### src/rtl/load_store_unit_if.sv
// rtl/load_store_unit_if.sv - request/response and data-memory bus bundle for load_store_unit
interface load_store_unit_if;
    logic        req_valid;
    logic        req_load;
    logic        req_byte;
    logic [31:0] req_addr;
    logic [31:0] req_wdata;
    logic        req_ready;
    logic        stall;
    logic        rsp_valid;
    logic [31:0] rsp_data;
    logic        rsp_err;
    logic        mem_req;
    logic        mem_we;
    logic [31:0] mem_addr;
    logic [31:0] mem_wdata;
    logic [3:0]  mem_be;
    logic        mem_gnt;
    logic        mem_rvalid;
    logic [31:0] mem_rdata;

    // LSU side
    modport slave (
        input  req_valid, req_load, req_byte, req_addr, req_wdata,
        output req_ready, stall, rsp_valid, rsp_data, rsp_err,
        output mem_req, mem_we, mem_addr, mem_wdata, mem_be,
        input  mem_gnt, mem_rvalid, mem_rdata
    );

    // pipeline + memory environment side
    modport master (
        output req_valid, req_load, req_byte, req_addr, req_wdata,
        input  req_ready, stall, rsp_valid, rsp_data, rsp_err,
        input  mem_req, mem_we, mem_addr, mem_wdata, mem_be,
        output mem_gnt, mem_rvalid, mem_rdata
    );
endinterface

### src/rtl/load_store_unit.sv
// rtl/load_store_unit.sv - memory-access stage with gnt/rvalid handshake; optional LSU_MISALIGN_CHECK_EN
module load_store_unit #(
    parameter int unsigned TIMEOUT_CYCLES = 255
) (
    input  logic             clk,
    input  logic             reset,
    load_store_unit_if.slave bus
);
    typedef enum logic [1:0] {IDLE, REQ, WAIT, DONE} state_t;

    state_t      state, state_next;
    logic        l_load, l_byte;
    logic [31:0] l_addr, l_wdata;
    logic [7:0]  cnt;
    logic        misalign, timeout_hit;
    logic [7:0]  lane_byte;
    logic [31:0] load_fmt;

`ifdef LSU_MISALIGN_CHECK_EN
    assign misalign = !bus.req_byte && (bus.req_addr[1:0] != 2'b00);
`else
    assign misalign = 1'b0;
`endif

    // counter has already seen cnt empty WAIT cycles; this one makes TIMEOUT_CYCLES
    assign timeout_hit = (state == WAIT) && !bus.mem_rvalid
                         && ((cnt + 8'd1) == 8'(TIMEOUT_CYCLES));

    // pick the addressed byte lane (little-endian) and sign-extend for byte loads
    always_comb begin
        lane_byte = bus.mem_rdata[7:0];
        unique case (l_addr[1:0])
            2'd0: lane_byte = bus.mem_rdata[7:0];
            2'd1: lane_byte = bus.mem_rdata[15:8];
            2'd2: lane_byte = bus.mem_rdata[23:16];
            2'd3: lane_byte = bus.mem_rdata[31:24];
            default: lane_byte = bus.mem_rdata[7:0];
        endcase
        load_fmt = l_byte ? {{24{lane_byte[7]}}, lane_byte} : bus.mem_rdata;
    end

    // state register; async reset drops mem_req immediately
    always_ff @(posedge clk or posedge reset) begin
        if (reset) state <= IDLE;
        else       state <= state_next;
    end

    // next state and all combinational outputs
    always_comb begin
        state_next     = state;
        bus.req_ready  = 1'b0;
        bus.stall      = 1'b0;
        bus.rsp_valid  = 1'b0;
        bus.mem_req    = 1'b0;
        bus.mem_we     = 1'b0;
        bus.mem_addr   = 32'h0;
        bus.mem_wdata  = 32'h0;
        bus.mem_be     = 4'h0;
        unique case (state)
            IDLE: begin
                bus.req_ready = 1'b1;
                bus.stall     = bus.req_valid;
                if (bus.req_valid) state_next = misalign ? DONE : REQ;
            end
            REQ: begin
                bus.stall    = 1'b1;
                bus.mem_req  = 1'b1;
                bus.mem_we   = !l_load;
                bus.mem_addr = {l_addr[31:2], 2'b00};
                if (l_load || !l_byte) bus.mem_be = 4'b1111;
                else                   bus.mem_be = 4'b0001 << l_addr[1:0];
                if (!l_load) bus.mem_wdata = l_byte ? {4{l_wdata[7:0]}} : l_wdata;
                if (bus.mem_gnt) state_next = l_load ? WAIT : DONE;
            end
            WAIT: begin
                bus.stall = 1'b1;
                if (bus.mem_rvalid || timeout_hit) state_next = DONE;
            end
            DONE: begin
                bus.rsp_valid = 1'b1;
                state_next    = IDLE;
            end
            default: state_next = IDLE;
        endcase
    end

    // capture the request on acceptance so later pipeline changes cannot disturb it
    always_ff @(posedge clk or posedge reset) begin
        if (reset) begin
            l_load  <= 1'b0;
            l_byte  <= 1'b0;
            l_addr  <= 32'h0;
            l_wdata <= 32'h0;
        end else if (state == IDLE && bus.req_valid) begin
            l_load  <= bus.req_load;
            l_byte  <= bus.req_byte;
            l_addr  <= bus.req_addr;
            l_wdata <= bus.req_wdata;
        end
    end

    // WAIT-cycle counter, restarted on the grant of a load
    always_ff @(posedge clk or posedge reset) begin
        if (reset)                            cnt <= 8'h0;
        else if (state == REQ && bus.mem_gnt) cnt <= 8'h0;
        else if (state == WAIT)               cnt <= cnt + 8'd1;
    end

    // response registers: loaded only on entry to DONE, zero in every other cycle
    always_ff @(posedge clk or posedge reset) begin
        if (reset) begin
            bus.rsp_data <= 32'h0;
            bus.rsp_err  <= 1'b0;
        end else begin
            bus.rsp_data <= (state == WAIT && bus.mem_rvalid) ? load_fmt : 32'h0;
            bus.rsp_err  <= timeout_hit || (state == IDLE && bus.req_valid && misalign);
        end
    end
endmodule
### src/flat_wrapper.sv
// flat-port wrapper written by rule: the top's interface ports become plain ports
module load_store_unit_flat 
#(
    parameter int unsigned TIMEOUT_CYCLES = 255
)
  (clk, reset, bus_req_valid, bus_req_load, bus_req_byte, bus_req_addr, bus_req_wdata, bus_req_ready, bus_stall, bus_rsp_valid, bus_rsp_data, bus_rsp_err, bus_mem_req, bus_mem_we, bus_mem_addr, bus_mem_wdata, bus_mem_be, bus_mem_gnt, bus_mem_rvalid, bus_mem_rdata);
  load_store_unit_if bus_i ();
  input  logic clk;
  input  logic reset;
  input wire logic [$bits(bus_i.req_valid)-1:0] bus_req_valid;
  input wire logic [$bits(bus_i.req_load)-1:0] bus_req_load;
  input wire logic [$bits(bus_i.req_byte)-1:0] bus_req_byte;
  input wire logic [$bits(bus_i.req_addr)-1:0] bus_req_addr;
  input wire logic [$bits(bus_i.req_wdata)-1:0] bus_req_wdata;
  output wire logic [$bits(bus_i.req_ready)-1:0] bus_req_ready;
  output wire logic [$bits(bus_i.stall)-1:0] bus_stall;
  output wire logic [$bits(bus_i.rsp_valid)-1:0] bus_rsp_valid;
  output wire logic [$bits(bus_i.rsp_data)-1:0] bus_rsp_data;
  output wire logic [$bits(bus_i.rsp_err)-1:0] bus_rsp_err;
  output wire logic [$bits(bus_i.mem_req)-1:0] bus_mem_req;
  output wire logic [$bits(bus_i.mem_we)-1:0] bus_mem_we;
  output wire logic [$bits(bus_i.mem_addr)-1:0] bus_mem_addr;
  output wire logic [$bits(bus_i.mem_wdata)-1:0] bus_mem_wdata;
  output wire logic [$bits(bus_i.mem_be)-1:0] bus_mem_be;
  input wire logic [$bits(bus_i.mem_gnt)-1:0] bus_mem_gnt;
  input wire logic [$bits(bus_i.mem_rvalid)-1:0] bus_mem_rvalid;
  input wire logic [$bits(bus_i.mem_rdata)-1:0] bus_mem_rdata;
  assign bus_i.req_valid = bus_req_valid;
  assign bus_i.req_load = bus_req_load;
  assign bus_i.req_byte = bus_req_byte;
  assign bus_i.req_addr = bus_req_addr;
  assign bus_i.req_wdata = bus_req_wdata;
  assign bus_req_ready = bus_i.req_ready;
  assign bus_stall = bus_i.stall;
  assign bus_rsp_valid = bus_i.rsp_valid;
  assign bus_rsp_data = bus_i.rsp_data;
  assign bus_rsp_err = bus_i.rsp_err;
  assign bus_mem_req = bus_i.mem_req;
  assign bus_mem_we = bus_i.mem_we;
  assign bus_mem_addr = bus_i.mem_addr;
  assign bus_mem_wdata = bus_i.mem_wdata;
  assign bus_mem_be = bus_i.mem_be;
  assign bus_i.mem_gnt = bus_mem_gnt;
  assign bus_i.mem_rvalid = bus_mem_rvalid;
  assign bus_i.mem_rdata = bus_mem_rdata;
  load_store_unit #(.TIMEOUT_CYCLES(TIMEOUT_CYCLES)) u_core (.clk(clk), .reset(reset), .bus(bus_i));
endmodule
### config.mk
export PLATFORM = asap7
export DESIGN_NAME = load_store_unit_flat
export DESIGN_NICKNAME = d
export VERILOG_FILES = /design/src/rtl/load_store_unit_if.sv /design/src/rtl/load_store_unit.sv /design/src/flat_wrapper.sv
export SDC_FILE = /design/constraint.sdc
export NUM_CORES = 1
export LEC_CHECK = 0
export ABC_CLOCK_PERIOD_IN_PS = 225
export CORE_AREA = 1.2 1.2 13.6 26
export CORNER = BC
export DETAILED_ROUTE_END_ITERATION = 16
export DIE_AREA = 0 0 14.8 27.2
export DONT_BUFFER_PORTS = 1
export PLACE_DENSITY = 0.41
export SLEW_MARGIN = 20
export SYNTH_ARGS = -nofsm -noshare
export SYNTH_HDL_FRONTEND = slang
export SYNTH_SLANG_ARGS = --single-unit
### constraint.sdc
# times in ps, capacitances in fF
create_clock -name clk -period 225 [get_ports clk]
set_clock_uncertainty 20 [all_clocks]
set_input_delay 11.25 -clock clk [delete_from_list [all_inputs] [get_ports clk]]
set_output_delay 11.25 -clock clk [all_outputs]
set_load 1 [all_outputs]
; ---- After elaboration in Yosys (flattened, before gate mapping)
; Cells that the tools add are included.
; Widths: inputs -> output; s select.
[word_totals]
regBits = 109
output_inout_bits = 106
input_bits = 103
word_cells = 56
[classes]
addsub = 1
shift = 1
reduce_logical = 15
eq_ne = 10
mux = 21
[op_table]
columns = operator, count
row1 = $mux 32, 6
row2 = $pmux 8 s4, 1
row3 = $mux 8, 2
row4 = $add 8x1->8 const B, 1
row5 = $eq 2x2->1 const B, 4
row6 = $eq 8x8->1 const B, 1
row7 = $mux 4, 2
row8 = $pmux 2 s4, 1
row9 = $mux 2, 3
row10 = $ne 2x2->1 const B, 3
row11 = $logic_and 1x1->1, 5
row12 = $mux 1, 5
row13 = $eq 2x1->1 const B, 2
row14 = $logic_not 2->1, 2
row15 = $shl 1x2->4 const A, 1
row16 = $logic_not 1->1, 3
row17 = $reduce_and 3->1, 1
row18 = $logic_or 1x1->1, 2
row19 = $pmux 1 s2, 1
row20 = $reduce_bool 2->1, 1
row21 = $reduce_or 2->1, 1

; ---- Longest topological paths before layout
; Gate-level depths: netlist of run 1.
[logic_depth]
word_depth = 6
depth_mapped = 8
ltp_nobuf = 7

; ---- Worst setup path after synthesis of run 1
; OpenSTA, ideal clock, no wires.
[synth_timing]
path_kind = register to output
from = reg u_core.state[1]
to = out bus_mem_wdata[14]
setup_slack_ps = 23.7
path_stages_with_launch = 7
required_ps = 193.8
arrival_time_ps = 170.1
path_buffers = 2
path_cell_list = DFFASRHQNx1 INVx3 OR3x1 BUFx3 BUFx3 AO21x1 AOI21x1
[synth_between]
elab_chain_len = 2
[synth_lines]
columns = item, line_no
row1 = start: declaration, load_store_unit.sv:11  ; state_t state, state_next;
row2 = start signal: assignment, load_store_unit.sv:45  ; else state <= state_next;
row3 = $eq 2x1->1, load_store_unit.sv:59  ; unique case (state)
row4 = $mux 32, load_store_unit.sv:59
row5 = end: declaration, flat_wrapper.sv:23  ; output wire logic [$bits(bus_i.mem_wdata)-1:0] bus_mem_wdata;
; Every way passes these cells.

; ---- Worst setup path after layout of run 1
[layout_timing]
from = reg u_core.state[0]
to = reg u_core.l_addr[24]
[layout_between]
elab_chain_len = 2
[layout_lines]
columns = item, line_no
row1 = $logic_not 2->1, load_store_unit.sv:94  ; end else if (state == IDLE && bus.req_valid) begin
row2 = $logic_and 1x1->1, -
row3 = end signal: assignment, load_store_unit.sv:97  ; l_addr <= bus.req_addr;
row4 = end: declaration, load_store_unit.sv:13  ; logic [31:0] l_addr, l_wdata;
; Every way passes these cells.
; A chain may end at the register's enable or synchronous reset.

==> results of run 1 <==
-- final cells by class --
class	instances	area share, %
clock buffers	11	1.55
repair buffers	406	25.3
flip-flops and latches	109	34.0
inverters	47	1.81
clock inverters	5	0.408
well taps	182	4.36
tie cells	111	3.99
multi-input cells	349	28.7
-- worst paths after layout --
kind                       cells past startpoint  slack [ps]                     end
min in group asynchronous                      6           7      u_core.l_wdata[18]
setup / recovery                               7        -0.8       u_core.l_addr[24]
max in group asynchronous                      7         119  u_core.bus.rsp_data[7]
hold reg to reg                                1          23           u_core.cnt[7]
setup reg to reg                               7        -0.8       u_core.l_addr[24]
hold / removal                                 3         -19        u_core.l_addr[0]
-- cell families after synthesis --
kind of cell / share of synthesized area (%)
AOI/OAI and AO/OA: 23.0
and+or+nand+nor: 19.1
DFF: 51.3
buffers and inverters: 6.41
other: 0.109
-- through the flow --
step	cells	TNS (ps)	cell area, um^2
floorplan	652	0	85.3
global placement	822	0	90.1
detailed placement	822	0	90.1
CTS	1011	-2.54	105
global route	1220	-5.21	122
finish	1220	-1.18	122
-- power groups by stage --
stage | Sequential (mW) | Clock [mW] | Combinational, mW
4_1_cts | 1.29 | 0.524 | 1.78
3_5_place_dp | 1.32 | 0 | 1.60
3_3_place_gp | 1.32 | 0 | 1.59
2_1_floorplan | 1.27 | 0 | 1.41
5_1_grt | 1.31 | 0.542 | 2.08
6_report | 1.30 | 0.511 | 1.98
-- timing repair --
item,CTS,global route
gates cloned,0,2
endpoints found under the hold margin,218,99
setup buffers,4,4
hold buffers,169,204
setup endpoints to repair,55,45
pin swaps,1,3
resized for setup,9,19
-- Yosys cell counts (all sizes together) --
cell type and n:
AO22 14, AOI21 29, NOR2 42, NAND2 69, OR4 3, OR2 2, AO21 29, OR3 5
AO221 1, DFFASRHQN 109, TIEHI 1, INV 47, OA211 2, AND3 2, AOI211 2, BUF 37
TIELO 1, OA21 95, OAI21 3, OR5 2, AND2 48
-- flip-flops by register name, indices dropped and copies added, names as in the netlist --
name                 count
u_core.bus.rsp_data     32
u_core.bus.rsp_err       1
u_core.cnt               8
u_core.l_addr           32
u_core.l_byte            1
u_core.l_load            1
u_core.l_wdata          32
u_core.state             2
-- worst max-delay path, stage by stage (launching register included) --
cell,delay (ps)
DFFASRHQNx1,44
BUFx3,18
BUFx3,17
AND2x4,20
NAND2x2,17
BUFx12f,20
NAND2x1,18
OA21x2,18
-- metal layers --
metal / vias up / routed length [um] / GRT usage [%]
M1: 2631 / - / -
M2: 3868 / 909 / 14.0
M5: 0 / 87 / 2.36
M7: - / 0 / 0
M6: 0 / 0 / 0
M4: 76 / 324 / 4.16
M3: 473 / 1360 / 16.2
==> results.yml, run 1 <==
clock_tree:
  cts_root_buffer: "BUFx8"
  clock_latency_ps: 45
  htreeDepth: 3
  clock-sinks: 109
  clockBufferDepth: 2
  clk_pin_slew_ps: 16
  cts_tree: "done"
  cts_buffers: 9
global_route:
  grt_usage_pct: 7.54
  grt_pass1_wl_um: 3600
  overflow: 0
  first_global_vias: 5970
  grt_max_degree: 43
timing:
  slew_viol_final: 0
  finalCritPeriodShare_pct: 100
  max_slew_margin_pct: 71.1
  fin_crit_ps: 226
  fmax_ghz: 4.43
  worst_slack_ps: -0.807
  worst_pin_slew_ps: 92.5
  whs_ps: -19.2
  setup_viol: 2
  hold_viol: 57
power:
  p_leak_nw: 60.1
  max-vdd-ir-drop_mv: 8.62
  clkPwrFrac_pct: 13.5
  sw_frac_of_total_pct: 40.2
  combPwrFrac_pct: 52.3
  intPower_mw: 2.27
  power.density_nw_per_um2: 31200
  power.switching_mw: 1.53
  report.power.total_mw: 3.79
  power_frac_seq_pct: 34.2
synthesis:
  syn_inst: 543
  synth_top_area_share_pct: 51.3
  ys_seq_elements: 109
  synthesis.area_um2: 80.5
  synth.avg_cell_area_um2: 0.148
  synth_seq_area_share_pct: 51.3
  yosys.area.top_type: "DFFASRHQNx1"
  ys_warn_count: 1
  synth.distinct_cells: 30
  synthTopCellsByArea: "DFFASRHQNx1 51%, OA21x2 12%, NAND2x1 7.4%"
hold_path:
  hold_class: "primary input to register"
  worstHoldStart: "bus_req_valid"
detailed_routing:
  drt-initial-drc-count: 84
  ant_nets: 0
  avgRoutedWirePerCell_um: 2.20
  route.detailed.drc: 0
  drtPass1Iterations: 5
  wirelength_um: 2680
  via_per_inst: 5.78
  via_count: 7048
setup_path:
  endpoint_kind: "register"
  crit_required_ps: 239
  cp-start-kind: "register"
  crit_arrival_ps: 240
  cp_max_fo: 42
  crit_path_start: "u_core.state[0]"
  timing.rr.start: "u_core.state[0]"
  worstSetupPathType: "register to register"
run:
  drv_cap: 0
final_layout:
  drive_gt1_share_pct: 57.6
  fill_cells: 1500
  nets: 1136
  mostFrequentLayoutCell: "BUFx2"
  area_delta_synth_final_pct: 51.1
  final_cell_mix: "374 x BUFx2, 109 x DFFASRHQNx1, 109 x TIEHIx1, 95 x OA21x2, 67 x NAND2x1"
  register_area_um2: 41.3
  fin_util_pct: 40.2
  multi_input_area_um2: 34.8
  diodes: 0
placed_design:
  port-buffer-count: 0
  place_ws_ps: 13.3
  gp_congestion: 0.548
  dp_hpwl_um: 1900
die:
  rows: 91
  chipWidth_um: 14.8
  initial_utilization_pct: 26.6
  die_y_um: 27.2
  dieArea_um2: 403
  core_um2: 303
  num_io_pins: 209
run_status:
  status: "finished, violations left"
  violations: "hold timing, setup timing"
(Power assumes the default switching activity.)
==> run 2: changes to the inputs <==
--- a/config.mk
+++ b/config.mk
@@ -6,12 +6,12 @@
 export NUM_CORES = 1
 export LEC_CHECK = 0
 export ABC_CLOCK_PERIOD_IN_PS = 225
-export CORE_AREA = 1.2 1.2 13.6 26
+export CORE_AREA = 1.2 1.2 9.8 18.4
 export CORNER = BC
 export DETAILED_ROUTE_END_ITERATION = 16
-export DIE_AREA = 0 0 14.8 27.2
+export DIE_AREA = 0 0 11 19.6
 export DONT_BUFFER_PORTS = 1
-export PLACE_DENSITY = 0.41
+export PLACE_DENSITY = 0.73
 export SLEW_MARGIN = 20
 export SYNTH_ARGS = -nofsm -noshare
 export SYNTH_HDL_FRONTEND = slang
==> constraint.sdc (replaced) <==
# times in ps, capacitances in fF
create_clock -name clk -period 225 [get_ports clk]
set_clock_uncertainty 20 [all_clocks]
set_input_delay 11.25 -clock clk [delete_from_list [all_inputs] [get_ports clk]]
set_output_delay 11.25 -clock clk [all_outputs]
set_load 5 [all_outputs]
==> run 2 against run 1 <==
- the run still ends with hold timing, setup timing unresolved
- highest routed layer unchanged
- global-route usage is 4.1 points higher
- cell area is 3.4% higher
- final cell count is 0.98% lower
- non-clock buffer count is 43 higher
- worst setup slack worse by 15 ps
- core utilization is 46 points higher
- clock-buffer cell count stayed put
- largest power group unchanged
- sequential share of layout area is 1.1 points lower
==> results.yml, run 2 (same netlist as run 1, synthesis figures left out) <==
timing:
  fin_setup_tns_ps: -436
  finalCritPeriodShare_pct: 107
  setup_viol: 58
  whs_ps: -24.0
  worst_pin_slew_ps: 77.9
  worst_slack_ps: -15.8
  fmax_ghz: 4.15
  fin_crit_ps: 241
  hold_viol: 80
  grt_setup_unrepaired: "true"
  max_slew_margin_pct: 75.7
  slew_viol_final: 0
global_route:
  grt_usage_pct: 11.6
  first_global_vias: 6109
  grt_pass1_wl_um: 3200
  grt_max_degree: 51
  overflow: 0
power:
  sw_frac_of_total_pct: 44.5
  power.switching_mw: 2.04
  combPwrFrac_pct: 62.7
  max-vdd-ir-drop_mv: 11.6
  intPower_mw: 2.54
  report.power.total_mw: 4.58
  clkPwrFrac_pct: 8.7
  power.density_nw_per_um2: 36400
  p_leak_nw: 66.3
  power_frac_seq_pct: 28.6
final_layout:
  layout.cells.non_filler: 1208
  mostFrequentLayoutCell: "BUFx2"
  fin_util_pct: 86.7
  final_cell_mix: "369 x BUFx2, 109 x DFFASRHQNx1, 109 x TIEHIx1, 95 x OA21x2, 67 x NAND2x1"
  multi_input_area_um2: 35.8
  fill_cells: 483
  drive_gt1_share_pct: 60.7
  reg.largest.list: "u_core.bus.rsp_data: 32 flops, u_core.l_addr: 32 flops, u_core.l_wdata: 32 flops"
  register_area_um2: 41.3
  nets: 1180
  diodes: 0
  post-route-cell-area_um2: 126
  area_delta_synth_final_pct: 56.3
clock_tree:
  clock_latency_ps: 51
  cts_buffers: 9
  clk_pin_slew_ps: 23
  htreeDepth: 3
  cts_tree: "done"
  cts_root_buffer: "BUFx4"
  clockBufferDepth: 2
  clock-sinks: 109
die:
  dieArea_um2: 216
  core_um2: 145
  die_y_um: 19.6
  chipWidth_um: 11
  rows: 63
  num_io_pins: 209
  initial_utilization_pct: 55.5
detailed_routing:
  via_per_inst: 6.39
  avgRoutedWirePerCell_um: 2.23
  m2_length_um: 682
  ant_nets: 0
  drtPass1Iterations: 4
  wl_m3_um: 1470
  wirelength_um: 2690
  via_count: 7722
  drt-initial-drc-count: 185
  route.m4.wl_um: 384
  route.detailed.drc: 0
setup_path:
  slowest_stage: "DFFASRHQNx1"
  crit_arrival_ps: 210
  cp_max_fo: 6
  cp-start-kind: "register"
  crit_required_ps: 194
  worstSetupPathType: "register to primary output"
  crit_chain: "BUFx3 > NAND2x2 > BUFx10 > BUFx3 > NOR2x2 > BUFx3"
  endpoint_kind: "primary output"
  slowest_delay_ps: 54
  crit_top_cell: "BUFx3"
run_status:
  status: "finished, violations left"
  violations: "hold timing, setup timing"
placed_design:
  place_ws_ps: 19.1
  gp_congestion: 0.564
  placedCellCount: 796
  dp_hpwl_um: 1460
  postPlaceCellArea_um2: 91.2
  port-buffer-count: 0
run:
  drv_cap: 0
hold_path:
  hold_class: "primary input to register"
## run 2: cell types whose count changed in the layout (fill, tap and decap cells not counted), sizes merged
cell and delta:
OA211 +1, BUF +43
## run 2: critical path: cells and delay by family (launching register included)
kind	cells	cell delay, ps
buf+inv	4	77
flops	1	54
simple gates	2	24
## run 2: power groups by stage
stage          registers (mW)  clock network (mW)  logic (mW)
2_1_floorplan            1.27                   0        1.79
3_3_place_gp             1.28                   0        2.09
3_5_place_dp             1.29                   0        2.11
4_1_cts                  1.27               0.391        2.34
5_1_grt                  1.32               0.414        2.94
6_report                 1.31               0.400        2.87
## run 2: what timing repair did
item / in CTS / in global routing
setup buffers: 9 / 14
cloned: 1 / 3
pin swaps: 3 / 7
hold buffers: 166 / 203
endpoints found under the hold margin: 205 / 100
setup endpoints to repair: 67 / 73
resized for setup: 15 / 72
## run 2: path summary, 6_finish.rpt
path,startpoint,end,slack [ps],cells after the start
min in group asynchronous,reset,u_core.l_byte,10,7
setup / recovery,u_core.state[1],bus_mem_addr[15],-16,6
hold / removal,bus_req_wdata[13],u_core.l_wdata[13],-24,4
hold reg to reg,u_core.cnt[7],u_core.cnt[7],25,1
max in group asynchronous,reset,u_core.l_addr[2],117,8
setup reg to reg,u_core.state[0],u_core.l_wdata[11],0.5,7
## run 2: routing by layer
metal	track usage, %	share of wire, %
M6	0	0
M3	25.4	54
M2	21.5	25
M5	4.99	5.9
M4	4.65	14
M7	0	0
## run 2: final cells by class
type,count,area share (%)
inverter,47,1.80
tap,126,2.92
clock buffer,11,0.973
tie,111,3.86
clock inverter,5,0.324
sequential,109,32.8
timing repair buffer,449,28.8
multi-input combinational,350,28.5
==> run 3: changes to the inputs <==
--- a/config.mk
+++ b/config.mk
@@ -12,6 +12,7 @@
 export DIE_AREA = 0 0 11 19.6
 export DONT_BUFFER_PORTS = 1
 export PLACE_DENSITY = 0.73
+export SKIP_CTS_REPAIR_TIMING = 1
 export SLEW_MARGIN = 20
 export SYNTH_ARGS = -nofsm -noshare
 export SYNTH_HDL_FRONTEND = slang
==> run 3 against run 2 <==
- the flow still finishes with violations (hold timing, setup timing)
- clock-buffer cell count did not move
- critical path depth did not move
- die area did not move
- combinational power fell by 12%
- sequential share of layout area rose by 5.0 points
- non-clock buffer count fell by 218
- first-iteration DRC count fell by 22%
- core utilization fell by 11 points
- largest cell class unchanged
==> results.yml, run 3 (same netlist as run 1, synthesis figures left out) <==
run_status:
  status: "finished, violations left"
  violations: "hold timing, setup timing"
clock_tree:
  clock-sinks: 109
  clk_pin_slew_ps: 24
  htreeDepth: 3
  cts_buffers: 9
  clockBufferDepth: 2
  cts_root_buffer: "BUFx4"
  clock_latency_ps: 50
  cts_tree: "done"
hold_path:
  hold_class: "primary input to register"
final_layout:
  nets: 961
  layout.cells.non_filler: 989
  reg.largest.list: "u_core.bus.rsp_data: 32 flops, u_core.l_addr: 32 flops, u_core.l_wdata: 32 flops"
  area_delta_synth_final_pct: 35.7
  diodes: 0
  final_cell_mix: "167 x BUFx2, 109 x DFFASRHQNx1, 109 x TIEHIx1, 95 x OA21x2, 67 x NAND2x1"
  drive_gt1_share_pct: 51.1
  mostFrequentLayoutCell: "BUFx2"
detailed_routing:
  ant_nets: 0
  via_per_inst: 6.38
  drtPass1Iterations: 4
  route.detailed.drc: 0
  wirelength_um: 2080
  route.m4.wl_um: 275
  drt-initial-drc-count: 145
  via_count: 6308
  wl_m3_um: 1080
  avgRoutedWirePerCell_um: 2.11
  m2_length_um: 598
global_route:
  grt_usage_pct: 10.3
  grt_max_degree: 51
  overflow: 0
  first_global_vias: 5193
  grt_pass1_wl_um: 2770
run:
  drv_cap: 0
power:
  power.switching_mw: 1.89
  combPwrFrac_pct: 59.9
  p_leak_nw: 55.0
  sw_frac_of_total_pct: 44.9
  power.density_nw_per_um2: 38600
  max-vdd-ir-drop_mv: 11.2
  report.power.total_mw: 4.22
  clkPwrFrac_pct: 9.2
  power_frac_seq_pct: 30.9
  intPower_mw: 2.33
placed_design:
  port-buffer-count: 0
  gp_congestion: 0.564
  dp_hpwl_um: 1460
  placedCellCount: 796
timing:
  slew_viol_final: 0
  hold_viol: 100
  worst_slack_ps: -13.0
  finalCritPeriodShare_pct: 106
  whs_ps: -47.7
  max_slew_margin_pct: 69.1
  setup_viol: 64
  worst_pin_slew_ps: 98.9
  grt_setup_unrepaired: "true"
  fmax_ghz: 4.20
  fin_crit_ps: 238
setup_path:
  cp-start-kind: "register"
  r2r_slack_ps: -7
  endpoint_kind: "primary output"
  cp_max_fo: 8
  worstSetupPathType: "register to primary output"
  crit_required_ps: 194
  crit_arrival_ps: 207
die:
  num_io_pins: 209
  die_y_um: 19.6
  core_um2: 145
  chipWidth_um: 11
  initial_utilization_pct: 55.5
  dieArea_um2: 216
  rows: 63
## run 3: changes by cell type in the layout (fill, tap and decap cells not counted), sizes merged
cell	change
OA211	-1
BUF	-218
## run 3: worst max-delay path, cell delays in order (launching register included)
cell and delay, ps:
DFFASRHQNx1 53, BUFx3 20, INVx4 6, NAND2x2 18, BUFx16f 20, NOR2x2 13
BUFx6f 15
## run 3: worst paths after layout
check,startpoint,to,depth (start not counted)
worst max register to register,u_core.state[0],u_core.cnt[2],10
min in group asynchronous,reset,u_core.l_addr[29],6
max in group asynchronous,reset,u_core.bus.rsp_data[30],7
worst min-delay path,bus_req_wdata[1],u_core.l_wdata[1],2
worst max-delay path,u_core.state[0],bus_mem_addr[23],6
worst min register to register,u_core.cnt[7],u_core.cnt[7],1
## run 3: final cells by class
class / count / area (um^2)
well taps: 126 / 3.67
flip-flops and latches: 109 / 41.3
fillers: 674 / 35.9
inverters: 47 / 2.27
multi-input cells: 349 / 35.9
clock buffers: 11 / 1.22
repair buffers: 231 / 19.6
tie cells: 111 / 4.86
clock inverters: 5 / 0.408
## run 3: power groups by stage
stage | registers (mW) | logic [mW] | clock network, mW
2_1_floorplan | 1.27 | 1.79 | 0
3_3_place_gp | 1.28 | 2.09 | 0
3_5_place_dp | 1.29 | 2.11 | 0
4_1_cts | 1.27 | 2.11 | 0.391
5_1_grt | 1.32 | 2.61 | 0.410
6_report | 1.30 | 2.53 | 0.387
## run 3: through the flow
step | TNS [ps] | utilization [%] | setup slack, ps | instance area, um^2
after floorplan | 0 | - | 12.5 | 85.3
after global placement | 0 | 62.9 | 22.4 | 91.2
after detailed placement | 0 | 62.9 | 19.1 | 91.2
after CTS | -1527 | 64.0 | -35.4 | 92.9
after global routing | -1054 | 75.2 | -22.7 | 109
final | -459 | 75.2 | -13.0 | 109
## run 3: per-layer routing
metal  up-vias  part of all wire [%]  GRT usage (%)
M7           -                     0              0
M5           0                   6.2           5.65
M4         119                    13           6.57
M1        2281                     -              -
M3         511                    52           21.3
M6           0                     0              0
M2        3397                    29           17.0
